--- config.mk ---
export PLATFORM = ihp-sg13g2
export DESIGN_NAME = lcd_bus_arbiter_flat
export DESIGN_NICKNAME = d
export VERILOG_FILES = /design/src/rtl/lcd_bus_arbiter_if.sv /design/src/rtl/lcd_bus_arbiter.sv /design/src/flat_wrapper.sv
export SDC_FILE = /design/constraint.sdc
export NUM_CORES = 1
export LEC_CHECK = 0
export ABC_AREA = 1
export BUFFER_PORTS_ARGS = -buffer_cell sg13g2_buf_2
export CAP_MARGIN = 20
export CELL_PAD_IN_SITES_DETAIL_PLACEMENT = 2
export CELL_PAD_IN_SITES_GLOBAL_PLACEMENT = 2
export CORE_MARGIN = 22
export CORE_UTILIZATION = 33
export DETAILED_ROUTE_END_ITERATION = 10
export PLACE_DENSITY = 0.79
export SYNTH_ARGS = -nofsm -noshare
export SYNTH_HDL_FRONTEND = slang
export SYNTH_SLANG_ARGS = --single-unit
--- constraint.sdc ---
create_clock -name CLK -period 1.94 [get_ports CLK]
set_input_delay 0 -clock CLK [delete_from_list [all_inputs] [get_ports CLK]]
set_output_delay 0 -clock CLK [all_outputs]
set_load 0.005 [all_outputs]
--- src/rtl/lcd_bus_arbiter_if.sv ---
// lcd_bus_arbiter_if
// Requester handshake plus the shared Text LCD pins driven by lcd_bus_arbiter.
// master: requester side (drives REQ_*), slave: the arbiter itself.
interface lcd_bus_arbiter_if;
   logic [2:0]  REQ_VALID;
   logic [2:0]  REQ_RS;
   logic [23:0] REQ_DATA;
   logic [2:0]  REQ_LOCK;
   logic [2:0]  REQ_READY;
   logic [2:0]  GRANT;
   logic        BUSY;
   logic        TLCD_E;
   logic        TLCD_RS;
   logic        TLCD_RW;
   logic [7:0]  TLCD_DATA;

   modport master (
      output REQ_VALID, REQ_RS, REQ_DATA, REQ_LOCK,
      input  REQ_READY, GRANT, BUSY, TLCD_E, TLCD_RS, TLCD_RW, TLCD_DATA
   );

   modport slave (
      input  REQ_VALID, REQ_RS, REQ_DATA, REQ_LOCK,
      output REQ_READY, GRANT, BUSY, TLCD_E, TLCD_RS, TLCD_RW, TLCD_DATA
   );
endinterface

--- src/rtl/lcd_bus_arbiter.sv ---
// lcd_bus_arbiter
// Shares the Text LCD write bus among three byte requesters (0 font loader,
// 1 text controller, 2 aux status). Each accepted byte runs one timed write:
// SETUP -> PULSE (E high) -> HOLD -> WAIT, with a long wait after clear/home.
// Arbitration is fixed priority (0 highest) unless LCD_ARB_ROUND_ROBIN_EN is
// defined, which selects round-robin starting after the last accepted index.
// An owner holding REQ_LOCK keeps the grant across bytes and burst gaps.
module lcd_bus_arbiter #(
   parameter int E_SETUP_CYC   = 2,
   parameter int E_HIGH_CYC    = 25,
   parameter int E_HOLD_CYC    = 2,
   parameter int CMD_WAIT_CYC  = 2000,
   parameter int LONG_WAIT_CYC = 80000
) (
   input logic              CLK,
   input logic              RST,
   lcd_bus_arbiter_if.slave bus
);

   localparam int CNT_W = $clog2(LONG_WAIT_CYC + 1);

   localparam logic [CNT_W-1:0] CNT_ONE  = CNT_W'(1);
   localparam logic [CNT_W-1:0] SETUP_LD = CNT_W'(E_SETUP_CYC - 1);
   localparam logic [CNT_W-1:0] HIGH_LD  = CNT_W'(E_HIGH_CYC - 1);
   localparam logic [CNT_W-1:0] HOLD_LD  = CNT_W'(E_HOLD_CYC - 1);
   localparam logic [CNT_W-1:0] CMD_LD   = CNT_W'(CMD_WAIT_CYC - 1);
   localparam logic [CNT_W-1:0] LONG_LD  = CNT_W'(LONG_WAIT_CYC - 1);

   typedef enum logic [2:0] {
      ST_IDLE  = 3'd0,
      ST_SETUP = 3'd1,
      ST_PULSE = 3'd2,
      ST_HOLD  = 3'd3,
      ST_WAIT  = 3'd4
   } state_t;

   state_t           state_r;
   state_t           state_s;
   logic [CNT_W-1:0] cnt_r;
   logic [CNT_W-1:0] cnt_s;
   logic [2:0]       grant_r;
   logic [2:0]       grant_s;
   logic [2:0]       winner_s;
   logic [2:0]       ready_s;
   logic             accept_s;
   logic             arb_slot_s;
   logic             owner_locked_s;
   logic             rs_r;
   logic             rs_s;
   logic [7:0]       data_r;
   logic [7:0]       data_s;
   logic             e_r;
   logic             e_s;
   logic             busy_r;
   logic             busy_s;

   // Clear display / return home need the long busy wait.
   function automatic logic is_long_cmd(input logic rs, input logic [7:0] data);
      return (rs == 1'b0) && ((data == 8'h01) || (data == 8'h02) || (data == 8'h03));
   endfunction

   // Lowest set index wins.
   function automatic logic [2:0] pick_fixed(input logic [2:0] valid);
      logic [2:0] pick;
      if (valid[0])      pick = 3'b001;
      else if (valid[1]) pick = 3'b010;
      else if (valid[2]) pick = 3'b100;
      else               pick = 3'b000;
      return pick;
   endfunction

`ifdef LCD_ARB_ROUND_ROBIN_EN
   logic [1:0] rr_ptr_r;
   logic [1:0] acc_idx_s;

   function automatic logic [1:0] onehot_idx(input logic [2:0] oh);
      logic [1:0] idx;
      case (oh)
         3'b010:  idx = 2'd1;
         3'b100:  idx = 2'd2;
         default: idx = 2'd0;
      endcase
      return idx;
   endfunction

   // Rotate so the search starts at 'start', pick lowest, rotate back.
   function automatic logic [2:0] pick_rr(input logic [2:0] valid, input logic [1:0] start);
      logic [2:0] rot;
      logic [2:0] pick;
      logic [2:0] res;
      case (start)
         2'd1:    rot = {valid[0], valid[2], valid[1]};
         2'd2:    rot = {valid[1], valid[0], valid[2]};
         default: rot = valid;
      endcase
      pick = pick_fixed(rot);
      case (start)
         2'd1:    res = {pick[1], pick[0], pick[2]};
         2'd2:    res = {pick[0], pick[2], pick[1]};
         default: res = pick;
      endcase
      return res;
   endfunction

   assign acc_idx_s = onehot_idx(ready_s);
   assign winner_s  = pick_rr(bus.REQ_VALID, rr_ptr_r);

   // Round-robin pointer: first index searched next, moves past each accept.
   always_ff @(posedge CLK or posedge RST) begin
      if (RST) begin
         rr_ptr_r <= 2'd0;
      end else if (accept_s) begin
         rr_ptr_r <= (acc_idx_s == 2'd2) ? 2'd0 : (acc_idx_s + 2'd1);
      end else begin
         rr_ptr_r <= rr_ptr_r;
      end
   end
`else
   assign winner_s = pick_fixed(bus.REQ_VALID);
`endif

   // State register: FSM state and the shared down-counter.
   always_ff @(posedge CLK or posedge RST) begin
      if (RST) begin
         state_r <= ST_IDLE;
         cnt_r   <= '0;
      end else begin
         state_r <= state_s;
         cnt_r   <= cnt_s;
      end
   end

   // Next-state logic: each timed phase reloads the counter for the next one.
   always_comb begin
      state_s = state_r;
      cnt_s   = cnt_r;
      case (state_r)
         ST_IDLE: begin
            if (accept_s) begin
               state_s = ST_SETUP;
               cnt_s   = SETUP_LD;
            end else begin
               state_s = ST_IDLE;
               cnt_s   = cnt_r;
            end
         end
         ST_SETUP: begin
            if (cnt_r == '0) begin
               state_s = ST_PULSE;
               cnt_s   = HIGH_LD;
            end else begin
               cnt_s   = cnt_r - CNT_ONE;
            end
         end
         ST_PULSE: begin
            if (cnt_r == '0) begin
               state_s = ST_HOLD;
               cnt_s   = HOLD_LD;
            end else begin
               cnt_s   = cnt_r - CNT_ONE;
            end
         end
         ST_HOLD: begin
            if (cnt_r == '0) begin
               state_s = ST_WAIT;
               cnt_s   = is_long_cmd(rs_r, data_r) ? LONG_LD : CMD_LD;
            end else begin
               cnt_s   = cnt_r - CNT_ONE;
            end
         end
         ST_WAIT: begin
            if (cnt_r == '0) begin
               state_s = ST_IDLE;
               cnt_s   = '0;
            end else begin
               cnt_s   = cnt_r - CNT_ONE;
            end
         end
         default: begin
            state_s = ST_IDLE;
            cnt_s   = '0;
         end
      endcase
   end

   // Output logic: accept handshake, grant arbitration, next bus pin values.
   always_comb begin
      ready_s        = 3'b000;
      accept_s       = 1'b0;
      grant_s        = grant_r;
      rs_s           = rs_r;
      data_s         = data_r;
      owner_locked_s = |(grant_r & bus.REQ_LOCK);

      if (state_r == ST_IDLE) begin
         ready_s = grant_r & bus.REQ_VALID;
      end else begin
         ready_s = 3'b000;
      end
      accept_s = |ready_s;

      if (accept_s) begin
         rs_s = |(ready_s & bus.REQ_RS);
      end else begin
         rs_s = rs_r;
      end

      case (ready_s)
         3'b001:  data_s = bus.REQ_DATA[7:0];
         3'b010:  data_s = bus.REQ_DATA[15:8];
         3'b100:  data_s = bus.REQ_DATA[23:16];
         default: data_s = data_r;
      endcase

      // Grant is re-evaluated in idle cycles without an accept, and on the
      // final WAIT cycle so the grant seen in the first idle cycle already
      // reflects the current requests; the running byte keeps its owner.
      arb_slot_s = ((state_r == ST_IDLE) && !accept_s) ||
                   ((state_r == ST_WAIT) && (cnt_r == '0));

      if (arb_slot_s) begin
         if (owner_locked_s) begin
            grant_s = grant_r;
         end else begin
            grant_s = winner_s;
         end
      end else begin
         grant_s = grant_r;
      end

      e_s    = (state_s == ST_PULSE);
      busy_s = (state_s != ST_IDLE);
   end

   // Registered bus pins and status; async reset drops E at once.
   always_ff @(posedge CLK or posedge RST) begin
      if (RST) begin
         grant_r <= 3'b000;
         rs_r    <= 1'b0;
         data_r  <= 8'h00;
         e_r     <= 1'b0;
         busy_r  <= 1'b0;
      end else begin
         grant_r <= grant_s;
         rs_r    <= rs_s;
         data_r  <= data_s;
         e_r     <= e_s;
         busy_r  <= busy_s;
      end
   end

   // REQ_READY is a same-cycle decode of the registered grant so the
   // requester sees its accept in the first idle cycle.
   assign bus.REQ_READY = ready_s;
   assign bus.GRANT     = grant_r;
   assign bus.BUSY      = busy_r;
   assign bus.TLCD_E    = e_r;
   assign bus.TLCD_RS   = rs_r;
   assign bus.TLCD_RW   = 1'b0;
   assign bus.TLCD_DATA = data_r;

endmodule

--- src/flat_wrapper.sv ---
// flat-port wrapper written by rule: the top's interface ports become plain ports
module lcd_bus_arbiter_flat 
#(
   parameter int E_SETUP_CYC   = 2,
   parameter int E_HIGH_CYC    = 25,
   parameter int E_HOLD_CYC    = 2,
   parameter int CMD_WAIT_CYC  = 2000,
   parameter int LONG_WAIT_CYC = 80000
)
  (CLK, RST, bus_REQ_VALID, bus_REQ_RS, bus_REQ_DATA, bus_REQ_LOCK, bus_REQ_READY, bus_GRANT, bus_BUSY, bus_TLCD_E, bus_TLCD_RS, bus_TLCD_RW, bus_TLCD_DATA);
  lcd_bus_arbiter_if bus_i ();
  input logic CLK;
  input logic RST;
  input wire logic [$bits(bus_i.REQ_VALID)-1:0] bus_REQ_VALID;
  input wire logic [$bits(bus_i.REQ_RS)-1:0] bus_REQ_RS;
  input wire logic [$bits(bus_i.REQ_DATA)-1:0] bus_REQ_DATA;
  input wire logic [$bits(bus_i.REQ_LOCK)-1:0] bus_REQ_LOCK;
  output wire logic [$bits(bus_i.REQ_READY)-1:0] bus_REQ_READY;
  output wire logic [$bits(bus_i.GRANT)-1:0] bus_GRANT;
  output wire logic [$bits(bus_i.BUSY)-1:0] bus_BUSY;
  output wire logic [$bits(bus_i.TLCD_E)-1:0] bus_TLCD_E;
  output wire logic [$bits(bus_i.TLCD_RS)-1:0] bus_TLCD_RS;
  output wire logic [$bits(bus_i.TLCD_RW)-1:0] bus_TLCD_RW;
  output wire logic [$bits(bus_i.TLCD_DATA)-1:0] bus_TLCD_DATA;
  assign bus_i.REQ_VALID = bus_REQ_VALID;
  assign bus_i.REQ_RS = bus_REQ_RS;
  assign bus_i.REQ_DATA = bus_REQ_DATA;
  assign bus_i.REQ_LOCK = bus_REQ_LOCK;
  assign bus_REQ_READY = bus_i.REQ_READY;
  assign bus_GRANT = bus_i.GRANT;
  assign bus_BUSY = bus_i.BUSY;
  assign bus_TLCD_E = bus_i.TLCD_E;
  assign bus_TLCD_RS = bus_i.TLCD_RS;
  assign bus_TLCD_RW = bus_i.TLCD_RW;
  assign bus_TLCD_DATA = bus_i.TLCD_DATA;
  lcd_bus_arbiter #(.E_SETUP_CYC(E_SETUP_CYC), .E_HIGH_CYC(E_HIGH_CYC), .E_HOLD_CYC(E_HOLD_CYC), .CMD_WAIT_CYC(CMD_WAIT_CYC), .LONG_WAIT_CYC(LONG_WAIT_CYC)) u_core (.CLK(CLK), .RST(RST), .bus(bus_i));
endmodule
=== Word level (Yosys, flattened, before mapping) ===
Index checks and enable logic that the tools add are counted.

* Register bits after elaboration: 34
* Input bits: 35
* Output and inout port bits: 18
* Word-level logic and storage cells: 58

* Add/sub/neg operators: 1
* Eq/ne operators: 12
* Multiplexer cells: 18
* Bitwise operators: 5
* Reductions and logical operators: 15

{| class="wikitable"
|+ Operators with widths
! cell !! count
|-
| $mux W17 || 6
|-
| $pmux W17 S5 || 1
|-
| $mux W3 || 8
|-
| $pmux W8 S3 || 1
|-
| $logic_not A17 Y1 || 1
|-
| $sub A17 B1 Y17 const B || 1
|-
| $eq A8 B2 Y1 const B || 2
|-
| $pmux W3 S5 || 1
|-
| $eq A3 B2 Y1 const B || 4
|-
| $and A3 B3 Y3 || 3
|-
| $reduce_or A3 Y1 || 3
|-
| $eq A8 B1 Y1 const B || 1
|-
| $eq A3 B1 Y1 const B || 2
|-
| $eq A3 B3 Y1 const B || 2
|-
| $reduce_bool A3 Y1 || 2
|-
| $logic_and A1 B1 Y1 || 3
|-
| $logic_not A3 Y1 || 1
|-
| $logic_or A1 B1 Y1 || 3
|-
| $ne A2 B1 Y1 const B || 1
|-
| $not A1 Y1 || 2
|-
| $reduce_and A2 Y1 || 1
|-
| $logic_not A1 Y1 || 1
|-
| $mux W1 || 1
|}

=== Depth between registers and ports, before layout ===
Gate-level depths: netlist (run 1).

* Word-level depth: 7
* Gate-level depth with buffers: 12
* Depth with buffers taken out: 12

=== Worst setup path before layout (run 1) ===
OpenSTA, ideal clock, no wires.

* Path kind: register to register
* Start: reg u_core.cnt_r[0]
* End: reg u_core.cnt_r[7]
* Library setup time: 117 ps
* Data arrival time: 1633 ps
* Required time: 1823 ps
* Slack: 189 ps
* Cell stages (with the launch flop): 13
* Path buffers: 0
* Clock period less this slack: 1751 ps
* Cell sequence: dfrbpq_1 -> nor2_2 -> nand4_1 -> nor3_2 -> nand4_1 -> nor3_2 -> nand3_1 -> nor3_2 -> nand2_2 -> nor2_1 -> nand2_1 -> nor2b_1 -> nand2_1

* Word-level cells in the longest chain between the ends: 3
* Elaborated cells between the ends (all ways): 7
* Those cells by class: 1 x add/sub; 5 x mux; 1 x reduce/logical

{| class="wikitable"
|+ RTL lines
! item !! line !! text
|-
| from (decl) || lcd_bus_arbiter.sv:39 || <nowiki>logic [CNT_W-1:0] cnt_r;</nowiki>
|-
| from (signal assigned) || lcd_bus_arbiter.sv:129 || <nowiki>cnt_r <= cnt_s;</nowiki>
|-
| $sub A17 B1 Y17 / $logic_not A17 Y1 (equally long branches) || -- ||
|-
| $mux W17 (on tied branches) || -- ||
|-
| $pmux W17 S5 * || lcd_bus_arbiter.sv:137 || <nowiki>case (state_r)</nowiki>
|}

Mark *: on every way between the ends. The rest lies on a longest branch, timed or not.
A chain may end at the register's enable or synchronous reset.

=== Final worst setup path (run 1) ===
* Start: reg u_core.cnt_r[1]
* End: reg u_core.busy_r, in the netlist u_core.bus.BUSY

* Word-level cells in the longest chain between the ends: 4
* Elaborated cells between the ends (all ways): 7
* Those cells by class: 5 x mux; 2 x reduce/logical

{| class="wikitable"
|+ RTL lines
! item !! line !! text
|-
| $logic_not A17 Y1 * || -- ||
|-
| $mux W3 (on tied branches) || -- ||
|-
| $pmux W3 S5 * || lcd_bus_arbiter.sv:137 ||
|-
| $reduce_bool A3 Y1 * || lcd_bus_arbiter.sv:232 || <nowiki>busy_s = (state_s != ST_IDLE);</nowiki>
|-
| net u_core.busy_s || lcd_bus_arbiter.sv:55 || <nowiki>logic busy_s;</nowiki>
|-
| to (signal assigned) || lcd_bus_arbiter.sv:248 || <nowiki>busy_r <= busy_s;</nowiki>
|-
| to (decl) || lcd_bus_arbiter.sv:54 || <nowiki>logic busy_r;</nowiki>
|}

The timed path passes the listed nets; every way through them passes the cells marked *.

==> results of run 1 <==
==> logic make-up after synthesis <==
logic type                synth area share (%)
buffers and inverters                     7.34
xor gates and xnor gates                  1.25
other                                    0.208
AOI/OAI and AO/OA                         11.8
and+or+nand+nor                           31.7
DFF                                       47.8
==> metal layers <==
| metal | vias to the layer above | GRT usage [%] | share of wire, % |
|---|---|---|---|
| Metal2 | 945 | 16.5 | 56 |
| Metal4 | 2 | 0 | 0.81 |
| Metal5 | - | 0 | 0.030 |
| Metal3 | 20 | 9.98 | 43 |
| Metal1 | 1093 | - | - |
==> power by group <==
group | internal [uW] | switching [uW] | total [uW]
combinational | 35.5 | 25.1 | 60.6
clock | 179 | 179 | 358
sequential | 896 | 2.23 | 898
==> final cells by class <==
cell class	instances	share of cell area [%]
Multi-Input combinational cell	175	34.4
Timing Repair Buffer	106	21.1
Inverter	42	5.02
Tie cell	1	0.156
Clock inverter	6	0.701
Clock buffer	9	2.80
Sequential cell	34	35.8
==> timing repair <==
action                     CTS  global route
pin swaps                    3             8
setup endpoints to repair    6            27
hold endpoints to repair     9             0
gates resized for setup      1            14
setup buffers               13            14
hold buffers                12             0
cloned                       0             0
==> cell usage in the layout (no fill, tap or decap), types with 12 or more instances in the layout <==
cell            n
nor2_1         21
nand3_1        21
inv_1          47
nand2_1        52
dfrbpq_1       32
buf_2          54
dlygate4sd3_1  12
buf_1          39
a21oi_1        17
==> state kept, by name (all words and copies together) (netlist names) <==
signal,cells
u_core.cnt_r,17
u_core.bus.BUSY,1
u_core.bus.TLCD_RS,1
u_core.state_r,3
u_core.bus.TLCD_E,1
u_core.bus.TLCD_DATA,8
u_core.bus.GRANT,3
==> worst paths after layout <==
| check | from | slack (ns) | cells past startpoint | end |
|---|---|---|---|---|
| max | u_core.cnt_r[1] | 0.12 | 14 | u_core.bus.BUSY |
| min | bus_REQ_DATA[4] | 0.007 | 3 | u_core.bus.TLCD_DATA[4] |
| max reg2reg | u_core.cnt_r[1] | 0.12 | 14 | u_core.bus.BUSY |
| min reg2reg | u_core.bus.TLCD_DATA[4] | 0.31 | 2 | u_core.bus.TLCD_DATA[4] |
| max in group asynchronous | RST | 1.33 | 4 | u_core.bus.GRANT[0] |
| min in group asynchronous | RST | 0.05 | 2 | u_core.bus.TLCD_DATA[4] |
==> stage by stage <==
step           cell area [sq um]  setup slack [ns]  TNS, ns
2_1_floorplan               3490             0.189        0
3_3_place_gp                4050            0.0716        0
3_5_place_dp                4050           -0.0599   -0.175
4_1_cts                     4510            0.0239        0
5_1_grt                     4660           -0.0444  -0.0999
6_report                    4660             0.124        0
==> critical path: cells and delay by family (launching register included) <==
family	cells	cell delay (ns)
AND/OR/NAND/NOR	11	1.24
buffers and inverters	3	0.30
flip-flops	1	0.19
==> PnR_summary.wiki, run 1 <==
{| class="wikitable"
! Metric !! Value
|-
| Power density over the cells || 283 mW/mm^2
|-
| Final critical-path share of the clock period || 93.6%
|-
| DRC marker count from the first detailed-route iteration || 74
|-
| Worst slew pin tran || 0.310 ns
|-
| Height of the die || 147 microns
|-
| Slew headroom || 87.6%
|-
| Vias in the first global route || 2214
|-
| Die area || 0.0215 sq mm
|-
| Num ports || 53
|-
| Fraction of the yosys area taken by sequential cells || 47.8%
|-
| Leakage Power || 0.376 uW
|-
| Number of placed instances with taps included || 320
|-
| Sequential cell area || 0.00167 sq mm
|-
| Fill cell count || 725
|-
| Port Buffer Count || 51
|-
| Most area-consuming cells after synthesis || dfrbpq_1, nand2_1, inv_1
|-
| Pins over their fanout limit || 0
|-
| Master of the slowest instance on the critical path || dfrbpq_2
|-
| Final ANT Viol Nets || 0
|-
| Cell count after synthesis || 255
|-
| Count of vias placed by the detailed router || 2060
|-
| Distinct cell type count of the synthesized netlist || 25
|-
| Post-layout min period || 1.82 ns
|-
| Arrival @ worst endpoint || 1.93 ns
|-
| Vias per inst || 5.52
|-
| Finish-stage setup viols || 0
|-
| Leading cell type by number of instances after synthesis || nand2_1
|-
| Worst stage delay on the critical path || 0.19 ns
|-
| Remaining global-route overflow || 0
|-
| Routability congestion estimate || 0.573
|-
| TritonCTS buffer count || 9
|-
| First-pass GRT wire length || 15200 microns
|-
| Hold slack final || 0.00666 ns
|-
| Post-synthesis area per instance || 13.7 sq um
|-
| DRC violations left || 0
|-
| Dominant cell type by count on the critical path || nor3_2
|-
| Root buffer selected by CTS || buf_4
|-
| # Max-Cap Violations || 0
|-
| Largest fanout on the critical path || 3
|-
| Drt first pass iters || 4
|-
| Total Wirelength || 10000 microns
|-
| Global Route Usage Sum || 6.42%
|-
| Peak clock frequency supported by timing || 551 MHz
|-
| Combined area of the multi-input logic cells || 0.00160 sq mm
|-
| Critical path capture point type || flip-flop
|-
| Number of inserted diodes || 0
|-
| Synthesis-to-layout area growth || 33.7%
|-
| Total length of routed Metal4 wires || 81 microns
|-
| Number of flip-flops and latches in the synthesized netlist || 34
|-
| Overall power after layout || 1320 uW
|-
| Kind of critical path || flip-flop to flip-flop
|-
| Total Metal3 wirelength after detailed routing || 4310 microns
|-
| Syn_nets || 290
|-
| Top cells by count, synth || nand2_1, inv_1, dfrbpq_1
|-
| Run status || finished clean
|-
| Final Hold Viols || 0
|-
| Synth Cell Area || 0.00349 sq mm
|-
| Fraction of layout instances using a drive strength above 1 || 23.3%
|-
| Setup repair after global routing missed its margin || yes
|-
| H-tree depth reported by CTS || 3
|-
| Top-area cell type share of the netlist area || 47.8%
|-
| Warning count from the yosys run || 1
|-
| Clock Path Buffers || 2
|-
| Effective utilization at floorplan || 33.4%
|-
| Sink Count || 34
|-
| Chain of cells forming the critical path || nor2_2, nand4_1, nor3_2, nand4_1, nor3_2, nand3_1, buf_4, nor3_2, buf_2, buf_1, nand3_1, nand2_1, nor2b_1, nand2_1
|-
| Primary flip-flop cell chosen by synthesis mapping || dfrbpq_1
|-
| DP Wirelength || 7190 microns
|-
| Clock-pin slew reported for the worst setup and hold paths after clock tree synthesis || 0.04 ns
|-
| Maximum vdd ir drop || 0.00519 V
|-
| Number of standard cells in the layout, taps in and fillers out || 373
|-
| Maximum clock skew at final layout || 0.00406 ns
|-
| Cell row count || 27
|-
| Tapcells || 0
|-
| Post-layout nets || 404
|-
| Metal2 wire length || 5620 microns
|-
| Core ar. || 0.0104 sq mm
|-
| CTS tree || built
|-
| Utilization after layout || 44.7%
|-
| Startpoint Class || flip-flop
|-
| Count of pins over their slew limit || 0
|-
| Pin count of the biggest net entering global routing || 9
|-
| Chip Width || 147 microns
|-
| Wire length per cell || 26.8 microns
|-
| Later-pin clock latency in the skew report || 0.23 ns
|-
| Required time of the critical path || 2.05 ns
|-
| Number of antenna violations at the first check in global routing || 0
|-
| Post-synthesis cell type with the largest combined area || dfrbpq_1
|-
| Class of the tightest hold or removal check || input port to flip-flop
|}
No activity file was read; power rests on OpenSTA's default activity.
==> run 2: changes to the inputs <==
--- a/config.mk
+++ b/config.mk
@@ -13,7 +13,9 @@
 export CORE_MARGIN = 22
 export CORE_UTILIZATION = 33
 export DETAILED_ROUTE_END_ITERATION = 10
+export HOLD_SLACK_MARGIN = 0.1
 export PLACE_DENSITY = 0.79
+export REMOVE_ABC_BUFFERS = 1
 export SYNTH_ARGS = -nofsm -noshare
 export SYNTH_HDL_FRONTEND = slang
 export SYNTH_SLANG_ARGS = --single-unit
==> PnR_summary.wiki, run 2 (synthesis results as in run 1) <==
{| class="wikitable"
! Metric !! Value
|-
| Number of standard cells in the layout, taps in and fillers out || 378
|-
| Slew headroom || 87.2%
|-
| Number of placed instances with taps included || 320
|-
| Startpoint Class || flip-flop
|-
| DRC marker count from the first detailed-route iteration || 158
|-
| Clock-pin slew reported for the worst setup and hold paths after clock tree synthesis || 0.04 ns
|-
| Kind of critical path || flip-flop to flip-flop
|-
| Number of inserted diodes || 0
|-
| Reg-to-reg setup timing slack || 0.05 ns
|-
| First-pass GRT wire length || 15800 microns
|-
| Total Wirelength || 11700 microns
|-
| Fraction of layout instances using a drive strength above 1 || 23.3%
|-
| TritonCTS buffer count || 9
|-
| Peak clock frequency supported by timing || 528 MHz
|-
| Power density over the cells || 278 mW/mm^2
|-
| Finish-stage setup viols || 0
|-
| Count of pins over their slew limit || 0
|-
| Switching fraction of total power || 16.4%
|-
| Core ar. || 0.0104 sq mm
|-
| Hold slack final || 0.139 ns
|-
| Global Route Usage Sum || 6.74%
|-
| Maximum vdd ir drop || 0.00456 V
|-
| Metal2 global-route usage || 18.3%
|-
| Port Buffer Count || 51
|-
| Leading cell type in the layout, fill and taps excluded || buf_2
|-
| Class of the tightest hold or removal check || input port to flip-flop
|-
| Wire length per cell || 30.9 microns
|-
| Leakage Power || 0.373 uW
|-
| Part of the power in registers || 66.7%
|-
| Relative contribution of the clock network to total power || 27.2%
|-
| Effective utilization at floorplan || 33.4%
|-
| Root buffer selected by CTS || buf_4
|-
| Fill cell count || 697
|-
| Largest fanout on the critical path || 4
|-
| Final ANT Viol Nets || 0
|-
| P_sw || 221 uW
|-
| Run status || finished clean
|-
| Pin count of the biggest net entering global routing || 9
|-
| Post-layout min period || 1.89 ns
|-
| H-tree depth reported by CTS || 3
|-
| Endpoint of the worst hold path || u_core.bus.GRANT[0]
|-
| Num ports || 53
|-
| Vias in the first global route || 2280
|-
| Vias per inst || 5.84
|-
| Final Hold Viols || 0
|-
| Arrival @ worst endpoint || 2.00 ns
|-
| Later-pin clock latency in the skew report || 0.23 ns
|-
| Number of cells on the worst reg-to-reg path || 12
|-
| CTS tree || built
|-
| Endpoint of the most critical register-to-register path || u_core.bus.TLCD_DATA[1]
|-
| Most flops, register || u_core.cnt_r
|-
| Finished layout cell area || 0.00485 sq mm
|-
| Critical path capture point type || flip-flop
|-
| Combinational Power Share || 6.0%
|-
| Internal power contribution || 1120 uW
|-
| Grt peak-use layer || Metal2
|-
| Setup repair after global routing missed its margin || yes
|-
| Tapcells || 0
|-
| Post-Place Cell Area || 0.00405 sq mm
|-
| Drt first pass iters || 4
|-
| Most used cells in the layout excluding fill and tap cells || buf_2, nand2_1, inv_1
|-
| Metal4 GRT Util || 0%
|-
| Required time of the critical path || 2.04 ns
|-
| Sink Count || 34
|-
| Height of the die || 147 microns
|-
| Number of antenna violations at the first check in global routing || 0
|-
| Post-layout nets || 409
|-
| Die area || 0.0215 sq mm
|-
| Chip Width || 147 microns
|-
| Synthesis-to-layout area growth || 39.0%
|-
| Worst hold stages || 6
|-
| # Max-Cap Violations || 0
|-
| Clock Path Buffers || 2
|-
| Maximum clock skew at final layout || 0.00370 ns
|-
| Remaining global-route overflow || 0
|-
| DRC violations left || 0
|-
| Routability congestion estimate || 0.561
|-
| Max reg flops || 17
|-
| Start of the worst register-to-register path || u_core.state_r[2]
|-
| Cell row count || 27
|-
| Worst slew pin tran || 0.320 ns
|-
| Pins over their fanout limit || 0
|-
| DP Wirelength || 6950 microns
|-
| Metal3 usage || 9.70%
|-
| Startpoint of the most critical hold path || bus_REQ_LOCK[0]
|-
| Final critical-path share of the clock period || 97.6%
|-
| Count of vias placed by the detailed router || 2209
|-
| Final sum of negative setup slack || 0 ns
|}
-- run 2: cell types whose count changed in the layout (fill, tap and decap cells not counted), moves of 2 or more --
| cell | before | now |
|---|---|---|
| dfrbpq_1 | 32 | 34 |
| dlygate4sd3_1 | 12 | 28 |
| buf_1 | 39 | 27 |
| inv_1 | 47 | 45 |
| nor2_2 | 2 | 4 |
| inv_2 | 0 | 2 |
| nor2_1 | 21 | 19 |
| dfrbpq_2 | 2 | 0 |
| nand2_1 | 52 | 54 |
| nand2_2 | 10 | 8 |
-- run 2: layout make-up --
type                            instances  area, sq um  area share (%)
Timing Repair Buffer                  111         1170            24.1
Clock inverter                          6         32.7           0.674
Tie cell                                1         7.26           0.150
Inverter                               42          238            4.90
Multi-Input combinational cell        175         1610            33.1
Sequential cell                        34         1670            34.4
Clock buffer                            9          131            2.70
-- run 2: how the worst max path moves through the flow --
stage	from	endpoint	slack, ns	cells past startpoint
floorplan	u_core.cnt_r[0]	u_core.cnt_r[7]	0.19	12
global placement	u_core.cnt_r[0]	u_core.bus.BUSY	0.12	13
detailed placement	u_core.cnt_r[0]	u_core.bus.BUSY	0.005	13
CTS	u_core.state_r[2]	u_core.bus.TLCD_DATA[3]	0.04	12
global route	u_core.state_r[0]	u_core.bus.TLCD_DATA[2]	-0.11	11
finish	u_core.state_r[2]	u_core.bus.TLCD_DATA[1]	0.05	12
-- run 2: power groups by stage --
stage | clock [uW] | combinational [uW] | sequential, uW
5_1_grt | 409 | 85.9 | 897
3_3_place_gp | 0 | 44.3 | 908
4_1_cts | 379 | 74.0 | 897
2_1_floorplan | 0 | 13.8 | 908
3_5_place_dp | 0 | 45.9 | 908
6_report | 366 | 81.1 | 898
-- run 2: repair_timing --
item	4_1_cts	5_1_grt
setup buffers	2	13
gates resized for setup	1	16
pin swaps	2	8
hold buffers	28	0
setup endpoints to repair	1	28
gates cloned	0	0
hold endpoints to repair	15	0
-- run 2: stage by stage --
| step | total power [uW] | util, % | worst slack [ns] |
|---|---|---|---|
| finish | 1350 | 46.4 | 0.0462 |
| floorplan | 921 | - | 0.188 |
| global route | 1390 | 46.4 | -0.114 |
| CTS | 1350 | 44.9 | 0.0387 |
| detailed placement | 954 | 38.8 | 0.00497 |
| global placement | 952 | 38.8 | 0.121 |
-- run 2: metal layers --
| metal | routed length (microns) | share of wire (%) | up-vias |
|---|---|---|---|
| Metal5 | 8 | 0.069 | - |
| Metal4 | 489 | 4.2 | 2 |
| Metal3 | 4620 | 40 | 53 |
| Metal2 | 6560 | 56 | 1059 |
| Metal1 | - | - | 1095 |
-- run 2: critical path: stages (launching register included) --
cell and delay, ns:
dfrbpq_1 0.21, nor3_2 0.16, buf_1 0.11, nand3_1 0.13, nand3_1 0.09, buf_4 0.11, inv_1 0.06, nor2_1 0.12
inv_2 0.08, a21oi_1 0.09, a221oi_1 0.07, dlygate4sd3_1 0.45, a21oi_1 0.08
==> run 3: changes to the inputs <==
--- a/config.mk
+++ b/config.mk
@@ -5,16 +5,16 @@
 export SDC_FILE = /design/constraint.sdc
 export NUM_CORES = 1
 export LEC_CHECK = 0
-export ABC_AREA = 1
+export ABC_AREA = 0
 export BUFFER_PORTS_ARGS = -buffer_cell sg13g2_buf_2
 export CAP_MARGIN = 20
 export CELL_PAD_IN_SITES_DETAIL_PLACEMENT = 2
 export CELL_PAD_IN_SITES_GLOBAL_PLACEMENT = 2
 export CORE_MARGIN = 22
-export CORE_UTILIZATION = 33
+export CORE_UTILIZATION = 34
 export DETAILED_ROUTE_END_ITERATION = 10
 export HOLD_SLACK_MARGIN = 0.1
-export PLACE_DENSITY = 0.79
+export PLACE_DENSITY = 0.77
 export REMOVE_ABC_BUFFERS = 1
 export SYNTH_ARGS = -nofsm -noshare
 export SYNTH_HDL_FRONTEND = slang
==> PnR_summary.wiki, run 3 <==
{| class="wikitable"
! Metric !! Value
|-
| Core ar. || 0.0113 sq mm
|-
| Vias per inst || 6.43
|-
| Setup repair after global routing missed its margin || no
|-
| Master of the slowest instance on the critical path || dlygate4sd3_1
|-
| Worst stage delay on the critical path || 0.41 ns
|-
| Later-pin clock latency in the skew report || 0.23 ns
|-
| Most flops, register || u_core.cnt_r
|-
| Gate family responsible for the most delay along the worst path || buffers and inverters
|-
| Drt first pass iters || 4
|-
| Cell row count || 28
|-
| Fraction of the yosys area taken by sequential cells || 42.4%
|-
| Total length of routed Metal4 wires || 108 microns
|-
| Most used cells in the layout excluding fill and tap cells || buf_2, o21ai_1, dfrbpq_1
|-
| Final ANT Viol Nets || 0
|-
| Wire length per cell || 31.5 microns
|-
| Critical path capture point type || flip-flop
|-
| Leakage Power || 0.414 uW
|-
| Final critical-path share of the clock period || 94.6%
|-
| Crit path buf inv count || 3
|-
| Max reg flops || 17
|-
| Number of inserted diodes || 0
|-
| Number of standard cells in the layout, taps in and fillers out || 370
|-
| Share of the synthesized area in compound gates (AO/OA/AOI/OAI) || 17.5%
|-
| Power density over the cells || 266 mW/mm^2
|-
| Leading cell type by number of instances after synthesis || o21ai_1
|-
| DP Wirelength || 8360 microns
|-
| Global Route Usage Sum || 6.98%
|-
| Overall power after layout || 1320 uW
|-
| Xor/xnor cell area share of the yosys netlist || 1.11%
|-
| Top cells by count, synth || o21ai_1, dfrbpq_1, inv_1
|-
| Primary flip-flop cell chosen by synthesis mapping || dfrbpq_1
|-
| TritonCTS buffer count || 9
|-
| Post-Place Cell Area || 0.00442 sq mm
|-
| Tapcells || 0
|-
| Chain of cells forming the critical path || nor3_2, buf_1, nand4_1, buf_2, o21ai_1, nand2_1, a22oi_1, dlygate4sd3_1
|-
| Run status || finished clean
|-
| Required time of the critical path || 2.05 ns
|-
| Most area-consuming cells after synthesis || dfrbpq_1, o21ai_1, nand2_1
|-
| Cell count after synthesis || 273
|-
| Number of placed instances with taps included || 333
|-
| Pin count of the biggest net entering global routing || 9
|-
| Remaining global-route overflow || 0
|-
| Pins over their fanout limit || 0
|-
| Height of the die || 152 microns
|-
| Maximum clock skew at final layout || 0.0110 ns
|-
| Slew headroom || 82.3%
|-
| Distinct cell type count of the synthesized netlist || 34
|-
| Chip Width || 152 microns
|-
| Startpoint Class || flip-flop
|-
| CTS tree || built
|-
| Post-synthesis area per instance || 14.4 sq um
|-
| Num ports || 53
|-
| Post-layout nets || 401
|-
| Finished layout cell area || 0.00494 sq mm
|-
| Total Metal3 wirelength after detailed routing || 4700 microns
|-
| Largest fanout on the critical path || 8
|-
| Number of antenna violations at the first check in global routing || 0
|-
| Routability congestion estimate || 0.526
|-
| Arrival @ worst endpoint || 1.94 ns
|-
| Metal2 wire length || 6870 microns
|-
| Worst slew pin tran || 0.444 ns
|-
| Fraction of layout instances using a drive strength above 1 || 18.6%
|-
| Top-area cell type share of the netlist area || 42.4%
|-
| Final Hold Viols || 0
|-
| Finish-stage setup viols || 0
|-
| Root buffer selected by CTS || buf_4
|-
| # Max-Cap Violations || 0
|-
| Die area || 0.0230 sq mm
|-
| Clock-pin slew reported for the worst setup and hold paths after clock tree synthesis || 0.05 ns
|-
| Post-synthesis simple-gate area fraction || 27.8%
|-
| Count of vias placed by the detailed router || 2379
|-
| Post-synthesis cell type with the largest combined area || dfrbpq_1
|-
| Number of flip-flops and latches in the synthesized netlist || 34
|-
| Leading cell type in the layout, fill and taps excluded || buf_2
|-
| Least setup slack across all paths after layout || 0.105 ns
|-
| DRC marker count from the first detailed-route iteration || 121
|-
| Count of pins over their slew limit || 0
|-
| Warning count from the yosys run || 1
|-
| Total Wirelength || 11700 microns
|-
| Peak clock frequency supported by timing || 545 MHz
|-
| Synthesis-to-layout area growth || 25.7%
|-
| Kind of critical path || flip-flop to flip-flop
|-
| Final sum of negative setup slack || 0 ns
|-
| Multiplexer share of the synthesized area || 2.77%
|-
| Class of the tightest hold or removal check || input port to flip-flop
|-
| Main combinational cell family by area after synthesis || simple AND/OR/NAND/NOR gates
|-
| DRC violations left || 0
|-
| Post-placement setup slack || 0.498 ns
|-
| Post-layout min period || 1.83 ns
|-
| Effective utilization at floorplan || 34.7%
|-
| Vias in the first global route || 2600
|-
| Synth Cell Area || 0.00393 sq mm
|-
| H-tree depth reported by CTS || 3
|-
| First-pass GRT wire length || 18100 microns
|-
| Clock Path Buffers || 2
|-
| Sink Count || 34
|-
| Maximum vdd ir drop || 0.00454 V
|-
| Setup repair bufs after CTS || 0
|-
| Port Buffer Count || 51
|}
==> run 3: timing repair <==
item / 4_1_cts / 5_1_grt
gates resized for setup: 0 / 1
hold buffers: 22 / 0
hold endpoints to repair: 15 / 0
endpoints found under the setup margin: 0 / 2
==> run 3: worst paths after layout <==
| check | from | endpoint | slack [ns] | depth (start not counted) |
|---|---|---|---|---|
| worst min-delay path | bus_REQ_LOCK[1] | u_core.bus.GRANT[2] | 0.16 | 4 |
| worst max register to register | u_core.state_r[0] | u_core.bus.TLCD_DATA[0] | 0.11 | 8 |
| worst max-delay path | u_core.state_r[0] | u_core.bus.TLCD_DATA[0] | 0.11 | 8 |
| min in group asynchronous | RST | u_core.state_r[1] | 0.47 | 3 |
| max in group asynchronous | RST | u_core.cnt_r[5] | 0.98 | 5 |
| worst min register to register | u_core.cnt_r[6] | u_core.cnt_r[6] | 0.32 | 1 |
==> run 3: cells by family (layout without fill, tap and decap cells) <==
| kind of cell | count (synthesis) | in the layout |
|---|---|---|
| simple gates | 114 | 114 |
| compound gates | 69 | 69 |
| buf+inv | 46 | 143 |
| flops | 34 | 34 |
| mux | 6 | 6 |
| xor+xnor | 3 | 3 |
| other cells | 1 | 1 |
==> run 3: area by class of cell <==
class / instances / area [sq um]
fill: 787 / 6380
multi-input combinational: 192 / 1930
timing repair buffer: 100 / 1020
clock inverter: 6 / 32.7
clock buffer: 9 / 131
inverter: 28 / 154
sequential: 34 / 1670
tie: 1 / 7.26
==> run 3: worst register-to-register path: stages (launching register included) <==
cell	delay (ns)
dfrbpq_1	0.26
nor3_2	0.13
buf_1	0.18
nand4_1	0.18
buf_2	0.17
o21ai_1	0.16
nand2_1	0.13
a22oi_1	0.11
dlygate4sd3_1	0.41
==> run 3: per-stage QoR <==
step | hold WS, ns | utilization [%]
after detailed placement | 0.224 | 39.0
after CTS | 0.161 | 43.6
final | 0.162 | 43.6
after global routing | 0.161 | 43.6
after global placement | 0.225 | 39.0
after floorplan | 0.131 | -
==> run 3: per-layer routing <==
| metal | share of wire [%] | vias up | GRT usage, % |
|---|---|---|---|
| Metal1 | - | 1179 | - |
| Metal2 | 59 | 1175 | 19.0 |
| Metal4 | 0.93 | 0 | 0 |
| Metal5 | 0 | - | 0 |
| Metal3 | 40 | 25 | 9.99 |
==> run 3: power breakdown <==
group / internal, uW / switching [uW]
sequential: 889 / 0
clock: 179 / 191
combinational: 33.8 / 23.1
total: 1100 / 214
